## src/rtl/div_pkg.sv

```systemverilog
// Shared types and widths for the sequential 32/16 restoring divider.
package div_pkg;

  localparam int unsigned DIV_N     = 16;
  localparam int unsigned DIV_CNT_W = $clog2(DIV_N + 1);

  typedef enum logic [1:0] {
    IDLE = 2'd0,
    CALC = 2'd1,
    DONE = 2'd2
  } div_state_e;

endpackage

```

## src/rtl/div_step.sv

```systemverilog
// One restoring shift-subtract iteration: shifts {rem,qreg} left and retires one quotient bit.
module div_step
  import div_pkg::*;
#(
  parameter int unsigned N = DIV_N
) (
  input  logic [N:0]   rem_i,
  input  logic [N-1:0] qreg_i,
  input  logic [N-1:0] b_i,
  output logic [N:0]   rem_o,
  output logic [N-1:0] qreg_o
);

  logic [N:0]   rem_sh;
  logic [N+1:0] trial;
  logic         fits;

  // A set rem MSB means the shifted value is >= 2^(N+1) and always exceeds B.
  always_comb begin
    rem_sh = {rem_i[N-1:0], qreg_i[N-1]};
    trial  = {1'b0, rem_sh} - {2'b00, b_i};
    fits   = rem_i[N] | ~trial[N+1];
    rem_o  = fits ? trial[N:0] : rem_sh;
    qreg_o = {qreg_i[N-2:0], fits};
  end

endmodule

```

## src/rtl/seq_div_32by16.sv

```systemverilog
// Sequential 2N/N unsigned restoring divider with valid/ready handshakes.
// Optional DIV_ERR_EN macro enables divide-by-zero / quotient-overflow early exit.
module seq_div_32by16
  import div_pkg::*;
(
  input  logic                 clk,
  input  logic                 rst_n,
  input  logic                 in_valid,
  output logic                 in_ready,
  input  logic [2*DIV_N-1:0]   A,
  input  logic [DIV_N-1:0]     B,
  output logic                 out_valid,
  input  logic                 out_ready,
  output logic [DIV_N-1:0]     Q,
  output logic [DIV_N-1:0]     R,
  output logic                 div_zero,
  output logic                 ovf
);

  localparam int unsigned N = DIV_N;

  div_state_e           state_q, state_d;
  logic [DIV_CNT_W-1:0] cnt_q, cnt_d;
  logic [N:0]           rem_q, rem_d;
  logic [N-1:0]         qreg_q, qreg_d;
  logic [N-1:0]         b_q, b_d;
  logic [N-1:0]         q_q, q_d;
  logic [N-1:0]         r_q, r_d;
  logic                 in_ready_q, in_ready_d;
  logic                 out_valid_q, out_valid_d;
  logic [N:0]           step_rem;
  logic [N-1:0]         step_qreg;

`ifdef DIV_ERR_EN
  logic                 div_zero_q, div_zero_d;
  logic                 ovf_q, ovf_d;
`endif

  div_step #(.N(N)) u_step (
    .rem_i  (rem_q),
    .qreg_i (qreg_q),
    .b_i    (b_q),
    .rem_o  (step_rem),
    .qreg_o (step_qreg)
  );

  always_ff @(posedge clk) begin
    if (!rst_n) begin
      state_q     <= IDLE;
      cnt_q       <= '0;
      rem_q       <= '0;
      qreg_q      <= '0;
      b_q         <= '0;
      q_q         <= '0;
      r_q         <= '0;
      in_ready_q  <= 1'b1;
      out_valid_q <= 1'b0;
`ifdef DIV_ERR_EN
      div_zero_q  <= 1'b0;
      ovf_q       <= 1'b0;
`endif
    end else begin
      state_q     <= state_d;
      cnt_q       <= cnt_d;
      rem_q       <= rem_d;
      qreg_q      <= qreg_d;
      b_q         <= b_d;
      q_q         <= q_d;
      r_q         <= r_d;
      in_ready_q  <= in_ready_d;
      out_valid_q <= out_valid_d;
`ifdef DIV_ERR_EN
      div_zero_q  <= div_zero_d;
      ovf_q       <= ovf_d;
`endif
    end
  end

  always_comb begin
    state_d     = state_q;
    cnt_d       = cnt_q;
    rem_d       = rem_q;
    qreg_d      = qreg_q;
    b_d         = b_q;
    q_d         = q_q;
    r_d         = r_q;
    in_ready_d  = in_ready_q;
    out_valid_d = out_valid_q;
`ifdef DIV_ERR_EN
    div_zero_d  = div_zero_q;
    ovf_d       = ovf_q;
`endif

    case (state_q)
      IDLE: begin
        if (in_valid) begin
          b_d        = B;
          rem_d      = {1'b0, A[2*N-1:N]};
          qreg_d     = A[N-1:0];
          cnt_d      = '0;
          state_d    = CALC;
          in_ready_d = 1'b0;
`ifdef DIV_ERR_EN
          div_zero_d = (B == '0);
          ovf_d      = (B != '0) && (A[2*N-1:N] >= B);
          // Either error bypasses CALC with a saturated quotient.
          if ((B == '0) || (A[2*N-1:N] >= B)) begin
            state_d     = DONE;
            out_valid_d = 1'b1;
            q_d         = '1;
            r_d         = A[N-1:0];
          end
`endif
        end
      end

      CALC: begin
        rem_d  = step_rem;
        qreg_d = step_qreg;
        cnt_d  = cnt_q + DIV_CNT_W'(1);
        if (cnt_q == DIV_CNT_W'(N - 1)) begin
          state_d     = DONE;
          out_valid_d = 1'b1;
          q_d         = step_qreg;
          r_d         = step_rem[N-1:0];
        end
      end

      DONE: begin
        if (out_ready) begin
          state_d     = IDLE;
          out_valid_d = 1'b0;
          in_ready_d  = 1'b1;
        end
      end

      default: begin
        state_d     = IDLE;
        out_valid_d = 1'b0;
        in_ready_d  = 1'b1;
      end
    endcase
  end

  assign in_ready  = in_ready_q;
  assign out_valid = out_valid_q;
  assign Q         = q_q;
  assign R         = r_q;

`ifdef DIV_ERR_EN
  assign div_zero = div_zero_q;
  assign ovf      = ovf_q;
`else
  assign div_zero = 1'b0;
  assign ovf      = 1'b0;
`endif

endmodule
```

## config.mk

```make
export PLATFORM = asap7
export DESIGN_NAME = seq_div_32by16
export DESIGN_NICKNAME = d
export VERILOG_FILES = /design/src/rtl/div_pkg.sv /design/src/rtl/div_step.sv /design/src/rtl/seq_div_32by16.sv
export SDC_FILE = /design/constraint.sdc
export NUM_CORES = 1
export LEC_CHECK = 0
export BUFFER_PORTS_ARGS = -buffer_cell BUFx2_ASAP7_75t_R
export CAP_MARGIN = 20
export CORE_UTILIZATION = 30
export CORNER = TC
export CTS_CLUSTER_SIZE = 24
export DETAILED_ROUTE_END_ITERATION = 7
export SYNTH_ARGS = -nofsm -noshare
export SYNTH_HDL_FRONTEND = slang
export SYNTH_SLANG_ARGS = --single-unit
```

## constraint.sdc

```tcl
# times in ps, capacitances in fF
create_clock -name clk -period 1210 [get_ports clk]
set_clock_uncertainty 20 [all_clocks]
set_input_delay 242 -clock clk [delete_from_list [all_inputs] [get_ports clk]]
set_output_delay 242 -clock clk [all_outputs]
set_load 1 [all_outputs]
```

==> run metrics, run 1 <==
outcome finished clean; postcts setup bufs 0; Reg-to-Reg End rem_q[13]$_SDFFE_PN0P_; Primary FF master, synth DFFHQNx1; Synth warnings 1; Slew Viols, Final 0; register area 26.2 µm²; Req. time, crit path 1243 ps; Max VDD drop 788 µV; worst-case reg-to-reg path depth 9; power per cell area 2870 nW/µm²; highest-count cells in the layout ignoring fill and taps INVx1 (93), DFFHQNx1 (90), BUFx2 (85); Layout area overhead 11.1%; CTS Root Cell BUFx4; final hold slack 44.1 ps; Final Critical Period 527 ps; commonest non-fill, non-tap cell in the layout INVx1; hold_sp qreg_q[11]$_SDFFE_PN0P_; worst skew pair latency 69 ps; kind of cell adding the most delay to the critical path buffers and inverters; CTS tree done; RSZ-0062 raised after global routing no; HP Class register to register; largest net degree at the start of global routing 92; core area 257 µm²; Async S/R FF share, synth 0%; Overflow after GRT 0; register area share after synthesis 33.2%; CP max stage delay 106 ps; port buffer count 85; Std-Cell Rows 59; LEAKAGE 75.5 nW; critical path type input port to register; relative slew slack 13.4%; overall routing resource usage 6.58%; Max-Cap Viols 0; WHS Path Cells 1; slowest cell on the critical path INVx1; GPL Wtd Cong 0.549; multi-input logic area 44.8 µm²; Critical Path AT 559 ps; Cells after Synth 642; Setup Viol. Count Final 0; die area 332 µm²; Final period util 43.5%; HPWL Detailed 1260 µm; Inserted Clock Buffers 9; Non-Filler Instances 819; die width 18.2 µm; CTS Buffer Depth 2; vias in the first global route 5,391; worst path cell trace BUFx2 -> BUFx3 -> INVx1 -> OR4x1 -> NOR2x1 -> AO221x1; Antenna Cells 0; area of the mapped netlist 79.0 µm²; Fmax 1900 MHz; DR WL/cell 2.21 µm; Filler Cell Count 1,269; reg-to-reg slack, setup 698 ps; Final TNS setup 0 ps; Max FO, Critical Path 91; Final ANT Viol Nets 0; worst reg2reg startpoint b_q[9]$_SDFFE_PN0P_; clock sink count 90; crit end category register; # IOs 88; Worst Setup Start Kind input port; DR iter-0 viols 129; DRC viols 0; vias per inst 7.25; DR pass1 iterations 4; vias after detailed routing 5,935; Buffers & Inverters on Critical Path 3; post-synthesis register bit count 90; Distinct cells, synth 40; actual slew at the worst max-slew pin 277 ps; layout net count 749; H-tree Lvls 3; placed cell count 803; Final Hold Viols 0; initial core utilization 30.7%; Total Routed Length 1810 µm; share of cells above drive strength 1 41.7%; clk slew on worst S/H paths 33 ps; Die Ht 18.2 µm; first-pass GRT wire length 2750 µm; Hold-fix buffers, CTS 0; Hold Path End qreg_q[11]$_SDFFE_PN0P_; cts repair resizes 0; Crit. Startpoint rst_n; Pwr Total 252 µW; Syn Area/Cell 0.123 µm²
==> sequential cells by signal (all words and copies together), names as in the netlist <==
register and flops:
cnt_q 5, in_ready 1, rem_q 17, R 16
Q 16, out_valid 1, b_q 16, qreg_q 16
state_q 2
==> layer usage <==
layer	wire, µm	up-vias	part of all wire [%]	track usage [%]
M7	0	-	0	0
M6	0	0	0	0
M5	63	0	3.5	1.93
M4	142	70	7.8	1.79
M3	851	336	47	12.7
M2	754	3187	42	15.8
M1	-	2342	-	-
==> final cells by class <==
cell class | count | share of cell area [%]
Clock buffer | 10 | 1.55
Clock inverter | 6 | 1.46
Inverter | 93 | 4.64
Multi-Input combinational cell | 412 | 51.1
Sequential cell | 90 | 29.9
Tap cell | 118 | 3.92
Tie cell | 2 | 0.0997
Timing Repair Buffer | 88 | 7.36
==> metrics by stage <==
stage          util [%]  instance area [µm²]  setup slack (ps)
6_report           34.1                 87.7               683
5_1_grt            34.1                 87.7               666
4_1_cts            34.1                 87.7               698
3_5_place_dp       33.1                 85.1               623
3_3_place_gp       33.1                 85.1               623
2_1_floorplan         -                 79.0               790
==> worst max path at each step <==
stage                             endpoint  slack (ps)  cells after the start
floorplan            cnt_q[4]$_SDFFE_PN0P_         790                      5
global placement    rem_q[16]$_SDFFE_PN0P_         623                      6
detailed placement  rem_q[16]$_SDFFE_PN0P_         623                      6
CTS                 rem_q[16]$_SDFFE_PN0P_         698                      6
global route            R[15]$_SDFFE_PN0P_         666                      6
finish              rem_q[16]$_SDFFE_PN0P_         683                      6
==> worst reg2reg max path, stage delays in order (launching register included) <==
cell and delay (ps):
DFFHQNx1 86, XNOR2x1 36, AND4x2 50, AND4x1 43, NAND2x1 11, AO21x1 28
AND3x1 101, OR5x1 73, AO21x1 30, AO32x1 34
==> cells in the mapped netlist (6+ instances only) <==
master     n  share of area [%]
INVx1     93                5.2
DFFHQNx1  90                 33
OA211x2   58                8.6
AO21x1    46                5.1
OA21x2    43                5.6
BUFx2     39                3.6
AND2x2    37                4.1
NAND2x1   35                3.9
AND3x1    25                2.8
OR3x1     25                2.8
AO32x1    19                2.8
OAI21x1   17                2.5
OR2x2     17                1.9
XNOR2x2   16                3.2
AO221x1   11                2.0
MAJx2      7                1.2
AO22x1     6                1.0
AOI21x1    6               0.89
==> kinds of logic (layout without fill, tap and decap cells) <==
kind of cell             Yosys count  count (layout)  synth area share, %
flip-flops                        90              90                 33.2
XOR/XNOR                          20              20                 4.12
adder cells (fa/ha/maj)            8               8                 1.42
buffers and inverters            139             197                 9.97
AO/OA/AOI/OAI                    222             222                 32.4
other                              1               2               0.0554
AND/OR/NAND/NOR                  162             162                 18.8
==> power by group <==
part           leakage (nW)  switching, mW  internal, mW
combinational          52.7         0.0448        0.0430
sequential             20.1        0.00733        0.0942
clock                  2.76         0.0371        0.0257
Note: power is estimated with default switching activity, not from simulation.
==> inputs of run 2 (changes only) <==
--- a/config.mk
+++ b/config.mk
@@ -5,6 +5,7 @@
 export SDC_FILE = /design/constraint.sdc
 export NUM_CORES = 1
 export LEC_CHECK = 0
+export ABC_AREA = 1
 export BUFFER_PORTS_ARGS = -buffer_cell BUFx2_ASAP7_75t_R
 export CAP_MARGIN = 20
 export CORE_UTILIZATION = 30
==> constraint.sdc (replaced) <==
# times in ps, capacitances in fF
create_clock -name clk -period 470 [get_ports clk]
set_clock_uncertainty 20 [all_clocks]
set_input_delay 94 -clock clk [delete_from_list [all_inputs] [get_ports clk]]
set_output_delay 94 -clock clk [all_outputs]
set_load 1 [all_outputs]
==> run 2 against run 1 <==
  * Critical path depth rose by 5
  * Synthesized area rose by 1.1%
  * Register-to-register slack got worse by 600 ps
  * Flip-flop and latch count did not move
  * Global-route usage fell by 0.10 points
  * Synthesized cell count rose by 3.6%
  * Critical path type is now register to register
==> run metrics, run 2 <==
Cells after Synth 665; hold_sp B[5]; Synth top cells by count INVx1 (94), DFFHQNx1 (90), AOI21x1 (74); overall routing resource usage 6.48%; Total Routed Length 1780 µm; # IOs 88; worst path cell trace XNOR2x2 -> NAND2x1 -> INVx1 -> AND2x2 -> AND2x2 -> AOI21x1 -> BUFx3 -> NAND2x1 -> OAI21x1 -> OAI21x1 -> AOI21x1; Max FO, Critical Path 16; WHS Path Cells 2; area of the mapped netlist 79.9 µm²; CP max stage delay 73 ps; LEAKAGE 77.1 nW; DRC viols 0; Async S/R FF share, synth 0%; Reg-to-Reg End rem_q[3]$_SDFFE_PN0P_; fin util 34.3%; Hold-fix buffers, CTS 0; power per cell area 9420 nW/µm²; die width 18.3 µm; vias in the first global route 5,322; Req. time, crit path 500 ps; Buffers & Inverters on Critical Path 2; clk slew on worst S/H paths 29 ps; postcts setup bufs 0; Max VDD drop 3120 µV; largest net degree at the start of global routing 51; HPWL Detailed 1320 µm; Final WS setup 95.8 ps; Hold Path End b_q[5]$_SDFFE_PN0P_; share of cells above drive strength 1 34.4%; vias per inst 6.54; critical path type register to register; slowest cell on the critical path DFFHQNx1; Overflow after GRT 0; layout net count 792; largest reg by FF count rem_q; Worst Setup Slack post-DPL 101 ps; Synth area leader DFFHQNx1; HP Class input port to register; Final Critical Period 374 ps; cts repair resizes 0; Filler Cell Count 1,333; die area 335 µm²; kind of cell adding the most delay to the critical path simple AND/OR/NAND/NOR gates; post-synthesis register bit count 90; Std-Cell Rows 60; max FFs per register 17; Finished Cell Area 90.4 µm²; Inserted Clock Buffers 9; outcome finished clean; Synth top area share 32.9%; worst-case reg-to-reg path depth 11; Antenna Cells 0; core area 263 µm²; placed cell area 87.8 µm²; Fmax 2670 MHz; Slew Viols, Final 0; initial core utilization 30.3%; worst skew pair latency 68 ps; CTS Root Cell BUFx4; Synth warnings 1; port buffer count 85; reg-to-reg slack, setup 96 ps; highest-count cells in the layout ignoring fill and taps INVx1 (92), DFFHQNx1 (90), BUFx2 (85); most numerous cell in the Yosys netlist INVx1; Pwr Total 852 µW; Worst Setup Start Kind register; register area share after synthesis 32.9%; Final ANT Viol Nets 0; DR WL/cell 2.06 µm; Die Ht 18.3 µm; CTS tree done; DR pass1 iterations 3; CTS Buffer Depth 2; Synth area leaders DFFHQNx1 (33%), AOI21x1 (11%), OA21x2 (8.6%); Final Hold Viols 0; vias after detailed routing 5,652; crit end category register; commonest non-fill, non-tap cell in the layout INVx1; Final period util 79.6%; Final TNS setup 0 ps; first-pass GRT wire length 2770 µm; worst reg2reg startpoint b_q[12]$_SDFFE_PN0P_; clock sink count 90; RSZ-0062 raised after global routing no; Max-Cap Viols 0; Setup Viol. Count Final 0; DR iter-0 viols 79; H-tree Lvls 3; actual slew at the worst max-slew pin 240 ps; Distinct cells, synth 32; Layout area overhead 13.2%; Primary FF master, synth DFFHQNx1; Syn Area/Cell 0.120 µm²; Critical Path AT 404 ps; relative slew slack 25.1%; GPL Wtd Cong 0.550
[run 2: cell count changes in the layout (fill, tap and decap cells not counted), sizes merged, moves of 17 or more]
cell	previous run	this run
NOR2	5	37
NAND2	35	69
AND2	37	14
BUF	98	115
OAI21	17	44
OR2	17	0
OA211	58	9
AOI21	6	74
AO32	19	2
OA21	43	67
[run 2: power by group]
group	leakage [nW]	switching, mW	internal [mW]
clock network	3.53	0.0815	0.106
registers	20.1	0.0203	0.254
logic	53.5	0.231	0.159
total	77.1	0.333	0.518
[run 2: layout make-up]
type                            count  area [µm²]  area share (%)
Multi-Input combinational cell    433        45.8            50.7
Inverter                          104        4.74            5.24
Clock buffer                       16        2.55            2.82
Tie cell                            2      0.0875          0.0968
Tap cell                          120        3.50            3.87
Timing Repair Buffer               99        7.48            8.27
Sequential cell                    90        26.2            29.0
[run 2: worst register-to-register path: cells and delay by family, from the launching register on]
family                    cells  stage delay [ps]
xor gates and xnor gates      1               50
DFF                           1               73
buffers and inverters         2               65
AOI/OAI and AO/OA             4               59
and+or+nand+nor               4               91
[run 2: per-stage QoR]
| step | cells | hold slack [ps] |
|---|---|---|
| floorplan | 666 | 31.4 |
| global placement | 848 | 32.8 |
| detailed placement | 848 | 33.1 |
| CTS | 864 | 23.4 |
| global route | 864 | 19.8 |
| finish | 864 | 25.2 |
[run 2: kinds of logic after synthesis]
| family | count (synthesis) | share of synthesized area [%] |
|---|---|---|
| fa+ha+maj | 1 | 0.256 |
| buf+inv | 141 | 9.75 |
| xor+xnor | 27 | 5.44 |
| flops | 90 | 32.9 |
| compound gates | 259 | 34.6 |
| other cells | 1 | 0.0548 |
| simple gates | 146 | 17.1 |
[run 2: worst max-delay path by stage]
stage | startpoint | to | slack (ps) | cells past startpoint
after global placement | rem_q[5]$_SDFFE_PN0P_ | rem_q[9]$_SDFFE_PN0P_ | 104 | 13
after floorplan | b_q[12]$_SDFFE_PN0P_ | rem_q[4]$_SDFFE_PN0P_ | 133 | 11
after detailed placement | rem_q[5]$_SDFFE_PN0P_ | rem_q[9]$_SDFFE_PN0P_ | 101 | 13
after global routing | rem_q[7]$_SDFFE_PN0P_ | rem_q[3]$_SDFFE_PN0P_ | 83 | 13
after CTS | b_q[12]$_SDFFE_PN0P_ | rem_q[2]$_SDFFE_PN0P_ | 99 | 11
final | b_q[12]$_SDFFE_PN0P_ | rem_q[3]$_SDFFE_PN0P_ | 96 | 11
[run 2: routing by layer]
metal,track usage [%],wire length [µm]
M7,0,0
M6,0,0
M5,2.31,80
M4,1.62,101
M3,12.3,834
M2,15.4,768
==> inputs of run 3 (changes only) <==
==> constraint.sdc (replaced) <==
# times in ps, capacitances in fF
create_clock -name clk -period 390 [get_ports clk]
set_clock_uncertainty 20 [all_clocks]
set_input_delay 78 -clock clk [delete_from_list [all_inputs] [get_ports clk]]
set_output_delay 78 -clock clk [all_outputs]
set_load 1 [all_outputs]
==> run 3 against run 2 <==
  * Cell count increased by 0.46%
  * First-iteration DRC count increased by 1.3%
  * Sequential share of layout area increased by 0.061 points
  * Register-to-register slack got worse by 80 ps
  * Worst hold slack got worse by 16 ps
  * Clock-buffer cell count decreased by 2
  * Global-route usage about the same
  * Power increased by 16%
  * Via count increased by 0.92%
  * Utilization decreased by 0.072 points
  * Critical path type unchanged
  * Critical endpoint is now rem_q[13]$_SDFFE_PN0P_
==> run metrics, run 3 (synthesized netlist as in run 2, its figures left out) <==
outcome finished clean; Worst Setup Slack post-DPL 24.2 ps; Max-Cap Viols 0; core area 263 µm²; Overflow after GRT 0; LEAKAGE 76.8 nW; Final ANT Viol Nets 0; CTS Buffer Depth 2; Total Routed Length 1770 µm; Slew Viols, Final 0; register area 26.2 µm²; clock sink count 90; Inserted Clock Buffers 9; DR WL/cell 2.04 µm; share of cells above drive strength 1 34.8%; critical path type register to register; Final TNS setup 0 ps; Hold-fix buffers, CTS 0; Antenna Cells 0; Critical Path AT 407 ps; CTS tree done; Pwr Total 985 µW; DR iter-0 viols 80; postcts setup bufs 0; Max FO, Critical Path 11; cts repair resizes 0; RSZ-0062 raised after global routing no; port buffer count 85; Reg power frac 33.5%; DRC viols 0; die width 18.3 µm; first-pass GRT wire length 2770 µm; largest net degree at the start of global routing 51; Die Ht 18.3 µm; Final Hold Viols 0; HPWL Detailed 1330 µm; internal power 583 µW; Req. time, crit path 424 ps; vias after detailed routing 5,704; max FFs per register 17; Max VDD drop 4170 µV; clk slew on worst S/H paths 30 ps; power per cell area 10,900 nW/µm²; Gate power share 48.0%; Fmax 2680 MHz; CTS Root Cell BUFx4; DR pass1 iterations 3; die area 335 µm²; GPL Wtd Cong 0.570; H-tree Lvls 3; Final Critical Period 374 ps; # IOs 88; overall routing resource usage 6.46%; vias per inst 6.57; Filler Cell Count 1,314; switching part of the total 40.7%; Worst Setup Start Kind register; HP Class input port to register; Layout area overhead 12.9%; Psw 401 µW; multi-input logic area 45.8 µm²; worst skew pair latency 68 ps; commonest non-fill, non-tap cell in the layout INVx1; Final WS setup 16.3 ps; crit end category register; layout net count 796; Std-Cell Rows 60; Setup Viol. Count Final 0; actual slew at the worst max-slew pin 168 ps; highest-count cells in the layout ignoring fill and taps INVx1 (92), DFFHQNx1 (90), BUFx2 (86); largest reg by FF count rem_q; relative slew slack 47.5%; vias in the first global route 5,419; initial core utilization 30.3%; Final period util 95.8%; Clk pwr share 18.4%
run 3: cell types whose count changed in the layout (fill, tap and decap cells not counted), sizes merged:
| cell | previous run | this run |
|---|---|---|
| INV | 104 | 106 |
| BUF | 115 | 117 |
run 3: area by class of cell:
cell class	instances	area share, %
clock inverter	2	0.194
sequential	90	29.1
clock buffer	14	1.91
multi-input combinational	433	50.8
tap	120	3.88
tie	2	0.0970
timing repair buffer	103	8.81
inverter	104	5.25
run 3: final timing paths:
kind / to / depth (start not counted) / slack [ps] / start
max: rem_q[13]$_SDFFE_PN0P_ / 11 / 16 / b_q[12]$_SDFFE_PN0P_
min: b_q[15]$_SDFFE_PN0P_ / 2 / 9 / B[15]
max reg2reg: rem_q[13]$_SDFFE_PN0P_ / 11 / 16 / b_q[12]$_SDFFE_PN0P_
min reg2reg: Q[11]$_SDFFE_PN0P_ / 1 / 32 / Q[11]$_SDFFE_PN0P_
run 3: layer usage:
metal	vias to the layer above	routed length (µm)	global-route usage, %
M1	2308	-	-
M3	235	826	12.4
M4	68	115	1.80
M2	3091	755	15.3
M6	0	0	0
M5	2	73	2.09
M7	-	0	0
run 3: through the flow:
step	util, %	instances	hold WS (ps)	instance area [µm²]
after floorplan	-	666	31.4	79.9
after global placement	33.5	852	32.7	88.3
after detailed placement	33.5	852	32.9	88.3
after CTS	34.3	868	7.85	90.2
after global routing	34.3	868	3.92	90.2
final	34.3	868	9.09	90.2
run 3: critical path, cell delays in order (launching register included):
cell	delay, ps
DFFHQNx1	75
XNOR2x2	49
NAND2x1	20
INVx1	18
AND2x2	23
AND2x2	21
AOI21x1	21
BUFx3	43
NOR2x1	19
AOI21x1	18
OAI21x1	13
AOI21x1	14
run 3: power by group through the flow:
stage                     clock, mW  sequential (mW)  combinational, mW
final                         0.182            0.330              0.473
after floorplan                   0            0.339              0.430
after global placement            0            0.342              0.476
after CTS                     0.185            0.330              0.476
after detailed placement          0            0.342              0.475
after global routing          0.192            0.332              0.500
